$ cat config.mk
export PLATFORM = ihp-sg13g2
export DESIGN_NAME = latch_sync_debounce
export DESIGN_NICKNAME = d
export VERILOG_FILES = /design/src/rtl/latch_sync_debounce.sv
export SDC_FILE = /design/constraint.sdc
export NUM_CORES = 1
export LEC_CHECK = 0
export ABC_AREA = 1
export BUFFER_PORTS_ARGS = -buffer_cell sg13g2_buf_2
export CAP_MARGIN = 20
export CORE_AREA = 24 24 87 90
export DETAILED_ROUTE_END_ITERATION = 8
export DIE_AREA = 0 0 111 114
export GPL_TIMING_DRIVEN = 0
export PLACE_DENSITY = 0.56
export SYNTH_ARGS = -nofsm -noshare
export SYNTH_HDL_FRONTEND = slang
export SYNTH_SLANG_ARGS = --single-unit
$ cat constraint.sdc
create_clock -name clk -period 1 [get_ports clk]
set_clock_uncertainty 0.05 [all_clocks]
set_input_delay 0.05 -clock clk [delete_from_list [all_inputs] [get_ports clk]]
set_output_delay 0.05 -clock clk [all_outputs]
set_load 0.01 [all_outputs]
$ cat src/rtl/latch_sync_debounce.sv
// ---------------------------------------------------------------------------
// latch_sync_debounce
//   Brings the asynchronous q level of an upstream latch into the clk domain.
//   The level passes through a SYNC_STAGES-deep flop chain. A four-state
//   debounce FSM then accepts a new level only after DEBOUNCE_CYCLES
//   consecutive equal synchronized samples.
//
// Ports
//   clk        : single clock, rising edge
//   reset      : asynchronous, active-high reset
//   data_in    : asynchronous level from the latch q output
//   enable     : synchronous qualifier; 0 freezes the accepted level and
//                aborts any pending qualification
//   q_stable   : debounced, registered level
//   rise_pulse : one-clk strobe when q_stable goes 0->1
//   fall_pulse : one-clk strobe when q_stable goes 1->0
//   busy       : 1 while a level change is being qualified (CHK states)
//
// There is no handshake. The rise and fall strobes are fire-and-forget
// single-cycle indications. Downstream logic must sample them on the clk
// edge that follows their assertion.
// ---------------------------------------------------------------------------
module latch_sync_debounce #(
   parameter int SYNC_STAGES     = 2,
   parameter int DEBOUNCE_CYCLES = 4,
   parameter int CNT_WIDTH       = 8
) (
   input  logic clk,
   input  logic reset,
   input  logic data_in,
   input  logic enable,
   output logic q_stable,
   output logic rise_pulse,
   output logic fall_pulse,
   output logic busy
);

   typedef enum logic [1:0] {
      S_LOW      = 2'd0,
      S_CHK_HIGH = 2'd1,
      S_HIGH     = 2'd2,
      S_CHK_LOW  = 2'd3
   } state_t;

   localparam logic [CNT_WIDTH-1:0] DB_CNT  = CNT_WIDTH'(DEBOUNCE_CYCLES);
   localparam logic [CNT_WIDTH-1:0] CNT_ONE = CNT_WIDTH'(1);

   logic [SYNC_STAGES-1:0] sync_q, sync_d;
   state_t                 state_q, state_d;
   logic [CNT_WIDTH-1:0]   cnt_q, cnt_d;
   logic                   q_stable_q, q_stable_d;
   logic                   rise_q, rise_d;
   logic                   fall_q, fall_d;

   logic                   s;
   logic [CNT_WIDTH-1:0]   cnt_inc;

   // The synchronizer shifts every cycle, independent of enable.
   assign sync_d  = {sync_q[SYNC_STAGES-2:0], data_in};
   assign s       = sync_q[SYNC_STAGES-1];
   assign cnt_inc = cnt_q + CNT_ONE;

   always_comb begin
      state_d    = state_q;
      cnt_d      = cnt_q;
      q_stable_d = q_stable_q;
      rise_d     = 1'b0;
      fall_d     = 1'b0;
      if (!enable) begin
         // Abort any pending check. The accepted level stays where it is.
         if (state_q == S_CHK_HIGH) state_d = S_LOW;
         if (state_q == S_CHK_LOW)  state_d = S_HIGH;
         cnt_d = '0;
      end else begin
         case (state_q)
            S_LOW: begin
               if (s) begin
                  if (DEBOUNCE_CYCLES == 1) begin
                     state_d    = S_HIGH;
                     q_stable_d = 1'b1;
                     rise_d     = 1'b1;
                     cnt_d      = '0;
                  end else begin
                     state_d = S_CHK_HIGH;
                     cnt_d   = CNT_ONE;
                  end
               end
            end
            S_CHK_HIGH: begin
               // A reversal takes priority even on the completing sample.
               if (!s) begin
                  state_d = S_LOW;
                  cnt_d   = '0;
               end else if (cnt_inc == DB_CNT) begin
                  state_d    = S_HIGH;
                  q_stable_d = 1'b1;
                  rise_d     = 1'b1;
                  cnt_d      = '0;
               end else begin
                  cnt_d = cnt_inc;
               end
            end
            S_HIGH: begin
               if (!s) begin
                  if (DEBOUNCE_CYCLES == 1) begin
                     state_d    = S_LOW;
                     q_stable_d = 1'b0;
                     fall_d     = 1'b1;
                     cnt_d      = '0;
                  end else begin
                     state_d = S_CHK_LOW;
                     cnt_d   = CNT_ONE;
                  end
               end
            end
            S_CHK_LOW: begin
               if (s) begin
                  state_d = S_HIGH;
                  cnt_d   = '0;
               end else if (cnt_inc == DB_CNT) begin
                  state_d    = S_LOW;
                  q_stable_d = 1'b0;
                  fall_d     = 1'b1;
                  cnt_d      = '0;
               end else begin
                  cnt_d = cnt_inc;
               end
            end
            default: begin
               state_d = S_LOW;
               cnt_d   = '0;
            end
         endcase
      end
   end

   always_ff @(posedge clk or posedge reset) begin
      if (reset) begin
         sync_q     <= '0;
         state_q    <= S_LOW;
         cnt_q      <= '0;
         q_stable_q <= 1'b0;
         rise_q     <= 1'b0;
         fall_q     <= 1'b0;
      end else begin
         sync_q     <= sync_d;
         state_q    <= state_d;
         cnt_q      <= cnt_d;
         q_stable_q <= q_stable_d;
         rise_q     <= rise_d;
         fall_q     <= fall_d;
      end
   end

   assign q_stable   = q_stable_q;
   assign rise_pulse = rise_q;
   assign fall_pulse = fall_q;
   assign busy       = (state_q == S_CHK_HIGH) || (state_q == S_CHK_LOW);

endmodule

## After elaboration in Yosys (flattened, before gate mapping)

Index checks and enable logic that the tools add are counted.

- Register bits: 15
- Input port bits: 4
- Output and inout bits: 4
- Logic and storage cells: 55

- $add $sub $neg: 1
- Eq/ne operators: 12
- Multiplexer cells: 29
- Reduce and logical (&&, ||, !) cells: 7

Operators with widths:

| operator | number |
|---|---|
| $mux 8 | 6 |
| $pmux 8 s4 | 1 |
| $mux 2 | 9 |
| $mux 1 | 11 |
| $add 8x1->8 const B | 1 |
| $eq 8x3->1 const B | 1 |
| $ne 2x2->1 const B | 4 |
| $ne 4x4->1 const B | 2 |
| $pmux 2 s4 | 1 |
| $ne 3x3->1 const B | 2 |
| $reduce_and 6->1 | 1 |
| $reduce_and 5->1 | 1 |
| $eq 2x2->1 const B | 2 |
| $reduce_bool 3->1 | 1 |
| $eq 2x1->1 const B | 1 |
| $logic_not 2->1 | 1 |
| $pmux 1 s2 | 1 |
| $reduce_and 2->1 | 1 |
| $reduce_bool 2->1 | 1 |
| $logic_or 1x1->1 | 1 |

## Longest topological paths before layout

Gate-level depths: netlist of run 1.

- Depth in word-level cells: 6
- Depth in mapped cells: 10
- Gate-level depth less buffers: 10

## Worst setup path before layout of run 1

OpenSTA, ideal clock, no wires.

- Path type: reg-to-reg
- Start: reg cnt_q[0]
- End: reg state_q[1]
- Data arrival time: 0.835 ns
- Required time: 0.831 ns
- Setup slack: -0.004 ns
- Stages on the path, launching flop included: 10
- Path buffers: 0
- Path through: dfrbpq_1 nand2_2 nor2_2 nand4_1 nand2_2 nand2_2 nand2_2 nand2_2 nand2_2 nand2_1

- Word-level cells in the longest chain between the ends: 4

Ends and longest elaborated chain:

| element | RTL line | text |
|---|---|---|
| start: declaration | 50 | `logic [CNT_WIDTH-1:0] cnt_q, cnt_d;` |
| start signal: assignment | 148 | `cnt_q <= cnt_d;` |
| $add 8x1->8 * | 61 | `assign cnt_inc = cnt_q + CNT_ONE;` |
| $eq 8x3->1 * | 94, 120 |  |
| $ne 4x4->1 (no source line) | - |  |
| $reduce_and 5->1 (no source line) * | - |  |
| end signal: assignment | 147 | `state_q <= state_d;` |
| end: declaration | 49 | `state_t state_q, state_d;` |

Every way passes the cells marked *; elsewhere a longest branch is shown, timed or not.
A chain may end at the register's enable or synchronous reset.

## Worst setup path in the final report of run 1

- Start: reg cnt_q[2]
- End: reg state_q[1]

The elaborated chain is that of the path after synthesis.

==> results of run 1 <==
## synth_stat cells
master	count	area (µm²)
a21oi_1	6	54.4
a22oi_1	1	10.8
dfrbpq_1	15	735
inv_1	15	81.6
nand2_1	7	50.8
nand2_2	7	76.2
nand3_1	3	27.2
nand4_1	2	21.8
nor2_1	9	65.3
nor2_2	3	32.7
nor2b_1	2	18.1
nor3_2	1	16.3
nor4_1	1	10.9
o21ai_1	8	72.6
xnor2_1	4	58.1
## registers in the layout, summed over array words and instances, names as in the netlist
signal / flops
state_q: 2
sync_q: 2
fall_pulse: 1
rise_pulse: 1
cnt_q: 8
q_stable: 1
## kinds of logic after synthesis
kind of cell	count (synthesis)
AO/OA/AOI/OAI	15
XOR/XNOR	4
buffers and inverters	15
flip-flops	15
AND/OR/NAND/NOR	35
## metal layers
layer   global-route usage [%]  wire length (µm)
Metal2                    7.06              1280
Metal3                    4.26               971
Metal4                       0                18
Metal5                       0                 0
## what timing repair did
item | in CTS | in global routing
hold buffers | 2 | 0
endpoints found under the setup margin | 12 | 11
endpoints found under the hold margin | 2 | 0
gates resized for setup | 4 | 6
setup buffers | 13 | 3
cloned | 0 | 0
pin swaps | 8 | 9
## worst max-delay path by stage
stage / start / endpoint
CTS: cnt_q[0]$_DFFE_PP0P_ / q_stable$_DFFE_PP0P_
finish: cnt_q[2]$_DFFE_PP0P_ / state_q[1]$_DFFE_PP0P_
detailed placement: cnt_q[0]$_DFFE_PP0P_ / state_q[1]$_DFFE_PP0P_
global placement: cnt_q[0]$_DFFE_PP0P_ / rise_pulse$_DFF_PP0_
global route: cnt_q[3]$_DFFE_PP0P_ / q_stable$_DFFE_PP0P_
floorplan: cnt_q[0]$_DFFE_PP0P_ / state_q[1]$_DFFE_PP0P_
## worst max-delay path, cell delays in order (launching register included)
cell and delay [ns]:
dfrbpq_2 0.21, nand2_2 0.05, nor2_2 0.11, nand3_1 0.12
nand2_1 0.07, nand2_2 0.06, nand2_2 0.06, nand2_2 0.10
nand2_2 0.05, nand2_2 0.04, nand2_1 0.03
## power groups by stage
stage	registers [mW]	logic [mW]	clock network, mW
6_report	0.957	0.291	0.260
5_1_grt	0.964	0.322	0.304
4_1_cts	0.950	0.280	0.268
3_5_place_dp	0.960	0.247	0
3_3_place_gp	0.959	0.239	0
2_1_floorplan	0.959	0.172	0
## final cells by class
class	count	share of cell area [%]
clock buffers	7	3.66
clock inverters	1	0.333
inverters	15	5.43
multi-input cells	54	32.0
flip-flops and latches	15	45.6
repair buffers	25	13.0
==> flow_metrics.py, run 1 <==
metrics = {
    "status": {
        "status": "complete, but fails checks",
        "violations": "setup timing",
    },
    "power": {
        "peakVddDrop_mv": 9.55,
        "clockPowerShare_pct": 17.3,
        "powerDensity_mw_per_mm2": 922,
        "switching_share_pct": 23.1,
        "switching_power_mw": 0.349,
        "p_leak_nw": 141,
        "seqPwrFrac_pct": 63.4,
        "power_mw": 1.51,
        "comb_power_share_pct": 19.3,
        "p_int_mw": 1.16,
    },
    "floorplan": {
        "die_area_mm2": 0.0127,
        "tapCellCount": 0,
        "die_w_um": 111,
        "core_mm2": 0.00380,
        "num_rows": 16,
        "start_util_pct": 35.0,
        "die_h_um": 114,
        "ios": 8,
    },
    "layout": {
        "drive_above_1_share_pct": 28.2,
        "final_nets": 120,
        "final_cell_mix": "buf_1 (18), inv_1 (14), buf_2 (12)",
        "stdcell_count": 117,
        "diodes": 0,
        "area_growth_pct": 22.9,
        "multi_input_area_um2": 524,
        "finalInstanceArea_mm2": 0.00164,
        "final_util_pct": 43.0,
        "mostFrequentLayoutCell": "buf_1",
        "regArea_um2": 746,
        "nFillCells": 243,
    },
    "clock_network": {
        "cts-htree-levels": 2,
        "clockBufferDepth": 2,
        "clkTransAtPathRegs_ns": 0.05,
        "cts_sinks": 15,
        "root_buffer": "buf_2",
        "worst_skew_pair.late_latency_ns": 0.18,
        "cts_tree": "done",
        "cts_inserted_buffers": 5,
    },
    "synth": {
        "synthCells": 84,
        "synthXorXnorAreaFrac_pct": 4.36,
        "synth-warning-count": 1,
        "syn_avg_cell_area_um2": 15.9,
        "synth_compound_area_share_pct": 10.4,
        "yosys.area_share.simple_pct": 24.0,
        "synth_comb_area_leader": "simple AND/OR/NAND/NOR gates",
        "synth_nets": 88,
        "synth-seq-cells": 15,
        "syn_area_mm2": 0.00133,
        "synth_cell_types": 15,
        "synthMuxAreaShare_pct": 0,
        "ys_seq_area_share_pct": 55.2,
    },
    "grt": {
        "grt_overflow": 0,
        "track_usage_pct": 2.74,
        "grt_max_degree": 9,
        "antenna_found_initial": 0,
        "grt_pass1_vias": 640,
        "grt_pass1_wl_mm": 3.61,
    },
    "worst_setup_path": {
        "reg2reg_from": "cnt_q[2]$_DFFE_PP0P_",
        "criticalPathCategory": "flop to flop",
        "reg2reg_depth": 10,
        "rr_endpoint": "state_q[1]$_DFFE_PP0P_",
        "crit_required_ns": 1.02,
        "crit_arrival_ns": 1.08,
        "r2r_slack_ns": -0.06,
        "crit_fanout": 4,
        "crit_path_end_kind": "flop",
        "setup.worst_path.start_class": "flop",
    },
    "detailed_routing": {
        "dr.pass1.iters": 4,
        "route.detailed.drc": 0,
        "avgRoutedWirePerCell_um": 19.4,
        "first_iter_violations": 36,
        "vias_per_cell": 5.21,
        "drt-total-wl_mm": 2.27,
        "vias": 609,
        "ant_nets": 0,
    },
    "placement": {
        "place.gp.congestion": 0.468,
        "dpl.hpwl_mm": 1.56,
        "dp_cells": 93,
        "port_buffers": 7,
        "place_area_mm2": 0.00141,
        "place_ws_ns": -0.142,
    },
    "worst_hold_path": {
        "whs_path_depth": 3,
        "holdPathEnd": "fall_pulse$_DFF_PP0_",
        "hold_path.class": "primary input to flop",
        "min_from": "enable",
    },
    "sta": {
        "finalMaxSlewViolations": 0,
        "tns_ns": -0.223,
        "setup_violations": 7,
        "period_share_pct": 106,
        "finalHoldViolCount": 0,
        "min_period_ns": 1.06,
        "worst_pin_slew_ns": 0.230,
        "maxSlewHeadroom_pct": 90.8,
        "fmaxAchievable_ghz": 0.945,
        "rsz0062_at_grt": "yes",
        "timing.hold.ws_ns": 0.0456,
        "finalWorstSetupSlack_ns": -0.0585,
        "fanout_violations": 0,
    },
    "job": {
        "max_cap_violations": 0,
    },
}
Power figures use the tool's default switching activity.
==> inputs of run 2 (changes only) <==
--- a/config.mk
+++ b/config.mk
@@ -8,11 +8,12 @@
 export ABC_AREA = 1
 export BUFFER_PORTS_ARGS = -buffer_cell sg13g2_buf_2
 export CAP_MARGIN = 20
-export CORE_AREA = 24 24 87 90
+export CORE_AREA = 20 20 83 86
 export DETAILED_ROUTE_END_ITERATION = 8
-export DIE_AREA = 0 0 111 114
+export DIE_AREA = 0 0 103 106
 export GPL_TIMING_DRIVEN = 0
 export PLACE_DENSITY = 0.56
 export SYNTH_ARGS = -nofsm -noshare
 export SYNTH_HDL_FRONTEND = slang
 export SYNTH_SLANG_ARGS = --single-unit
+export TNS_END_PERCENT = 10
==> run 2 against run 1 <==
Against the previous run:
- the run still ends with setup timing unresolved
- total power decreased by 0.80%
- count of clock-buffer cells in the layout stayed put
- cell count is 3.4% lower
- sequential cell count is the same
- fmax up 1.4%
- via count shrank 0.16%
- clock power increased by 2%
- register-to-register slack barely moved
- critical path type unchanged
- largest power group unchanged
- highest routed layer unchanged
==> flow_metrics.py, run 2 (synthesis gave the netlist of run 1 again) <==
metrics = {
    "detailed_routing": {
        "dr.pass1.iters": 4,
        "route.detailed.drc": 0,
        "drt-total-wl_mm": 2.03,
        "avgRoutedWirePerCell_um": 18.0,
        "vias": 608,
        "vias_per_cell": 5.38,
        "ant_nets": 0,
        "first_iter_violations": 35,
    },
    "floorplan": {
        "die_w_um": 103,
        "tapCellCount": 0,
        "die_h_um": 106,
        "core_mm2": 0.00377,
        "start_util_pct": 35.3,
        "num_rows": 16,
        "die_area_mm2": 0.0109,
        "ios": 8,
    },
    "layout": {
        "diodes": 0,
        "drive_above_1_share_pct": 27.4,
        "regMostFlops": "cnt_q",
        "final_util_pct": 42.3,
        "mostFrequentLayoutCell": "inv_1",
        "area_growth_pct": 19.9,
        "largest_reg_flops": 8,
        "top_regs": "cnt_q (8), state_q (2), sync_q (2)",
        "final_nets": 116,
        "final_cell_mix": "inv_1 (15), buf_1 (14), buf_2 (12)",
    },
    "worst_setup_path": {
        "criticalPathCategory": "flop to flop",
        "cp_common_cell": "nand2_2",
        "crit_path_end_kind": "flop",
        "cp_slowest_stage_delay_ns": 0.20,
        "setup.worst_path.start_class": "flop",
        "crit_required_ns": 1.02,
        "path_cells": "nand2_2 > nor2_2 > nand3_1 > nand2_1 > nand2_2 > nand2_2 > nand2_2 > nand2_2 > nand2_2 > nand2_1",
        "crit_fanout": 5,
        "crit_arrival_ns": 1.06,
        "cp_slowest_cell": "dfrbpq_2",
    },
    "sta": {
        "setup_violations": 5,
        "fmaxAchievable_ghz": 0.958,
        "fanout_violations": 0,
        "timing.hold.ws_ns": 0.0458,
        "period_share_pct": 104,
        "finalWorstSetupSlack_ns": -0.0436,
        "worst_pin_slew_ns": 0.236,
        "rsz0062_at_grt": "yes",
        "finalMaxSlewViolations": 0,
        "finalHoldViolCount": 0,
        "min_period_ns": 1.04,
        "maxSlewHeadroom_pct": 90.6,
    },
    "grt": {
        "grt_pass1_vias": 602,
        "grt_overflow": 0,
        "grt_max_degree": 9,
        "track_usage_pct": 3.02,
        "antenna_found_initial": 0,
        "grt_pass1_wl_mm": 3.43,
    },
    "placement": {
        "place.gp.congestion": 0.478,
        "port_buffers": 7,
        "dpl.hpwl_mm": 1.48,
        "place_ws_ns": -0.137,
    },
    "clock_network": {
        "worst_skew_pair.late_latency_ns": 0.18,
        "root_buffer": "buf_2",
        "cts_sinks": 15,
        "cts_inserted_buffers": 5,
        "clockBufferDepth": 2,
        "cts-htree-levels": 2,
        "clkTransAtPathRegs_ns": 0.05,
        "cts_tree": "done",
    },
    "status": {
        "status": "complete, but fails checks",
        "violations": "setup timing",
    },
    "worst_hold_path": {
        "hold_path.class": "primary input to flop",
    },
    "power": {
        "powerDensity_mw_per_mm2": 937,
        "peakVddDrop_mv": 6.52,
        "p_leak_nw": 142,
        "power_mw": 1.50,
    },
    "job": {
        "max_cap_violations": 0,
    },
}
[run 2: cell types whose count changed in the layout (fill, tap and decap cells not counted), sizes merged]
cell	previous run	this run
buf	30	26
[run 2: worst paths after layout]
| kind | from | end | slack (ns) | depth (start not counted) |
|---|---|---|---|---|
| min in group asynchronous | reset | cnt_q[3]$_DFFE_PP0P_ | 0.24 | 3 |
| min | enable | fall_pulse$_DFF_PP0_ | 0.05 | 3 |
| max in group asynchronous | reset | sync_q[0]$_DFF_PP0_ | 0.59 | 3 |
| min reg2reg | sync_q[0]$_DFF_PP0_ | sync_q[1]$_DFF_PP0_ | 0.15 | 0 |
| max reg2reg | cnt_q[0]$_DFFE_PP0P_ | state_q[1]$_DFFE_PP0P_ | -0.04 | 10 |
| max | cnt_q[0]$_DFFE_PP0P_ | state_q[1]$_DFFE_PP0P_ | -0.04 | 10 |
[run 2: per-layer routing]
metal / GRT usage, % / up-vias / wire length [µm]
Metal1: - / 335 / -
Metal2: 7.91 / 269 / 1100
Metal3: 4.64 / 4 / 921
Metal4: 0 / 0 / 15
Metal5: 0 / - / 0
[run 2: power breakdown]
part	switching, mW	internal, mW
sequential	0.0399	0.915
clock	0.141	0.124
combinational	0.164	0.112
[run 2: through the flow]
stage	TNS [ns]	std cells	area (µm²)
global placement	-0.811	91	1400
global route	-0.800	113	1600
floorplan	0	84	1330
finish	-0.0973	113	1600
detailed placement	-0.896	93	1410
CTS	-0.118	110	1570
[run 2: timing repair]
| item | 4_1_cts | 5_1_grt |
|---|---|---|
| setup endpoints to repair | 11 | 11 |
| setup buffers | 7 | 3 |
| gates resized for setup | 5 | 2 |
| hold buffers | 2 | 0 |
| pin swaps | 5 | 2 |
| endpoints found under the hold margin | 2 | 0 |
[run 2: area by class of cell]
class,instances,area [µm²]
sequential,15,746
fill,238,2180
clock inverter,1,5.44
clock buffer,7,59.9
inverter,15,83.5
timing repair buffer,21,183
multi-input combinational,54,519
[run 2: critical path: cells and delay by family (launching register included)]
family,cells,cell delay [ns]
flip-flops,1,0.20
AND/OR/NAND/NOR,10,0.69
==> inputs of run 3 (changes only) <==
--- a/config.mk
+++ b/config.mk
@@ -12,7 +12,7 @@
 export DETAILED_ROUTE_END_ITERATION = 8
 export DIE_AREA = 0 0 103 106
 export GPL_TIMING_DRIVEN = 0
-export PLACE_DENSITY = 0.56
+export PLACE_DENSITY = 0.54
 export SYNTH_ARGS = -nofsm -noshare
 export SYNTH_HDL_FRONTEND = slang
 export SYNTH_SLANG_ARGS = --single-unit
==> constraint.sdc (replaced) <==
create_clock -name clk -period 1.3 [get_ports clk]
set_clock_uncertainty 0.05 [all_clocks]
set_input_delay 0.065 -clock clk [delete_from_list [all_inputs] [get_ports clk]]
set_output_delay 0.065 -clock clk [all_outputs]
set_load 0.01 [all_outputs]
==> run 3 against run 2 <==
Against the previous run:
- the flow now finishes without violations
- critical path type unchanged
- critical endpoint unchanged
- sequential power decreased by 24%
- largest power group unchanged
- clock power is 31% lower
- first-iteration DRC count did not move
- highest routed layer unchanged
- utilization shrank 2.7 points
- worst setup slack better by 0.17 ns
- non-clock buffer count is 10 lower
- fmax decreased by 11%
- routed wire length up 0.84%
- critical path depth fell by 2
- register-to-register slack gained 0.17 ns
- via count down 7.7%
==> flow_metrics.py, run 3 (synthesis gave the netlist of run 1 again) <==
metrics = {
    "floorplan": {
        "start_util_pct": 35.3,
        "die_area_mm2": 0.0109,
        "num_rows": 16,
        "ios": 8,
        "die_w_um": 103,
        "die_h_um": 106,
        "tapCellCount": 0,
        "core_mm2": 0.00377,
    },
    "worst_setup_path": {
        "reg2reg_depth": 8,
        "setup.worst_path.start_class": "flop",
        "criticalPathCategory": "flop to flop",
        "crit_required_ns": 1.32,
        "crit_fanout": 5,
        "crit_path_end_kind": "flop",
        "crit_arrival_ns": 1.19,
    },
    "sta": {
        "worst_pin_slew_ns": 0.251,
        "fmaxAchievable_ghz": 0.854,
        "finalMaxSlewViolations": 0,
        "rsz0062_at_grt": "no",
        "setup_violations": 0,
        "finalHoldViolCount": 0,
        "maxSlewHeadroom_pct": 90.0,
        "tns_ns": 0,
        "fanout_violations": 0,
        "min_period_ns": 1.17,
        "timing.hold.ws_ns": 0.147,
        "period_share_pct": 90.1,
        "finalWorstSetupSlack_ns": 0.129,
    },
    "placement": {
        "place_ws_ns": 0.148,
        "dp_cells": 93,
        "place.gp.congestion": 0.475,
        "place_area_mm2": 0.00141,
        "port_buffers": 7,
        "dpl.hpwl_mm": 1.54,
    },
    "grt": {
        "track_usage_pct": 3.09,
        "grt_max_degree": 9,
        "antenna_found_initial": 0,
        "grt_overflow": 0,
        "grt_pass1_vias": 606,
        "grt_pass1_wl_mm": 3.48,
    },
    "detailed_routing": {
        "metal2Wirelength_mm": 1.16,
        "avgRoutedWirePerCell_um": 20.3,
        "wl_metal4_um": 3,
        "vias": 561,
        "route.detailed.drc": 0,
        "dr.pass1.iters": 3,
        "vias_per_cell": 5.55,
        "ant_nets": 0,
        "first_iter_violations": 35,
        "drt-total-wl_mm": 2.05,
        "wl_metal3_um": 890,
    },
    "clock_network": {
        "cts_inserted_buffers": 5,
        "root_buffer": "buf_2",
        "clkTransAtPathRegs_ns": 0.05,
        "clockBufferDepth": 2,
        "cts_tree": "done",
        "cts-htree-levels": 2,
        "cts_resized": 0,
        "cts_sinks": 15,
        "worst_skew_pair.late_latency_ns": 0.18,
    },
    "layout": {
        "drive_above_1_share_pct": 22.8,
        "stdcell_count": 101,
        "top_regs": "cnt_q (8), state_q (2), sync_q (2)",
        "final_cell_mix": "inv_1 (16), dfrbpq_1 (15), buf_2 (12)",
        "diodes": 0,
        "mostFrequentLayoutCell": "inv_1",
        "nFillCells": 231,
        "final_util_pct": 39.6,
        "regArea_um2": 735,
        "area_growth_pct": 12.1,
        "multi_input_area_um2": 515,
        "largest_reg_flops": 8,
        "final_nets": 106,
        "finalInstanceArea_mm2": 0.00149,
        "regMostFlops": "cnt_q",
    },
    "power": {
        "peakVddDrop_mv": 8.61,
        "powerDensity_mw_per_mm2": 739,
        "p_leak_nw": 150,
        "power_mw": 1.10,
    },
    "job": {
        "max_cap_violations": 0,
    },
    "status": {
        "status": "finished, final reports clean",
    },
    "worst_hold_path": {
        "hold_path.class": "flop to flop",
        "whs_path_depth": 0,
    },
}
-- run 3: worst max-delay path, cell delays in order (launching register included) --
cell and delay (ns):
dfrbpq_1 0.22, nand2_2 0.09, nor2_2 0.13, nand4_1 0.19, nand2_2 0.09, nand2_2 0.09, nand2_2 0.08, nand3_1 0.08
nand2_1 0.05
-- run 3: worst paths after layout --
kind,start,endpoint,slack (ns)
setup / recovery,cnt_q[0]$_DFFE_PP0P_,state_q[1]$_DFFE_PP0P_,0.13
hold / removal,sync_q[0]$_DFF_PP0_,sync_q[1]$_DFF_PP0_,0.15
setup reg to reg,cnt_q[0]$_DFFE_PP0P_,state_q[1]$_DFFE_PP0P_,0.13
hold reg to reg,sync_q[0]$_DFF_PP0_,sync_q[1]$_DFF_PP0_,0.15
max in group asynchronous,reset,sync_q[0]$_DFF_PP0_,0.86
min in group asynchronous,reset,cnt_q[5]$_DFFE_PP0P_,0.27
-- run 3: power breakdown --
part | total [mW] | switching, mW | internal (mW)
logic | 0.191 | 0.116 | 0.0749
clock network | 0.183 | 0.104 | 0.0783
registers | 0.730 | 0.0321 | 0.697
-- run 3: timing repair --
item                      CTS  global route
hold endpoints to repair    2             0
setup buffers               0             0
hold buffers                2             0
-- run 3: layout make-up --
cell class,instances,share of cell area (%)
timing repair buffer,11,7.41
clock buffer,5,3.04
sequential,15,49.2
multi-input combinational,54,34.5
inverter,15,5.47
clock inverter,1,0.365
-- run 3: per-layer routing --
layer	GRT usage, %	up-vias	share of wire (%)
Metal3	4.81	2	43
Metal1	-	314	-
Metal2	8.05	245	56
Metal5	0	-	0
Metal4	0	0	0.15
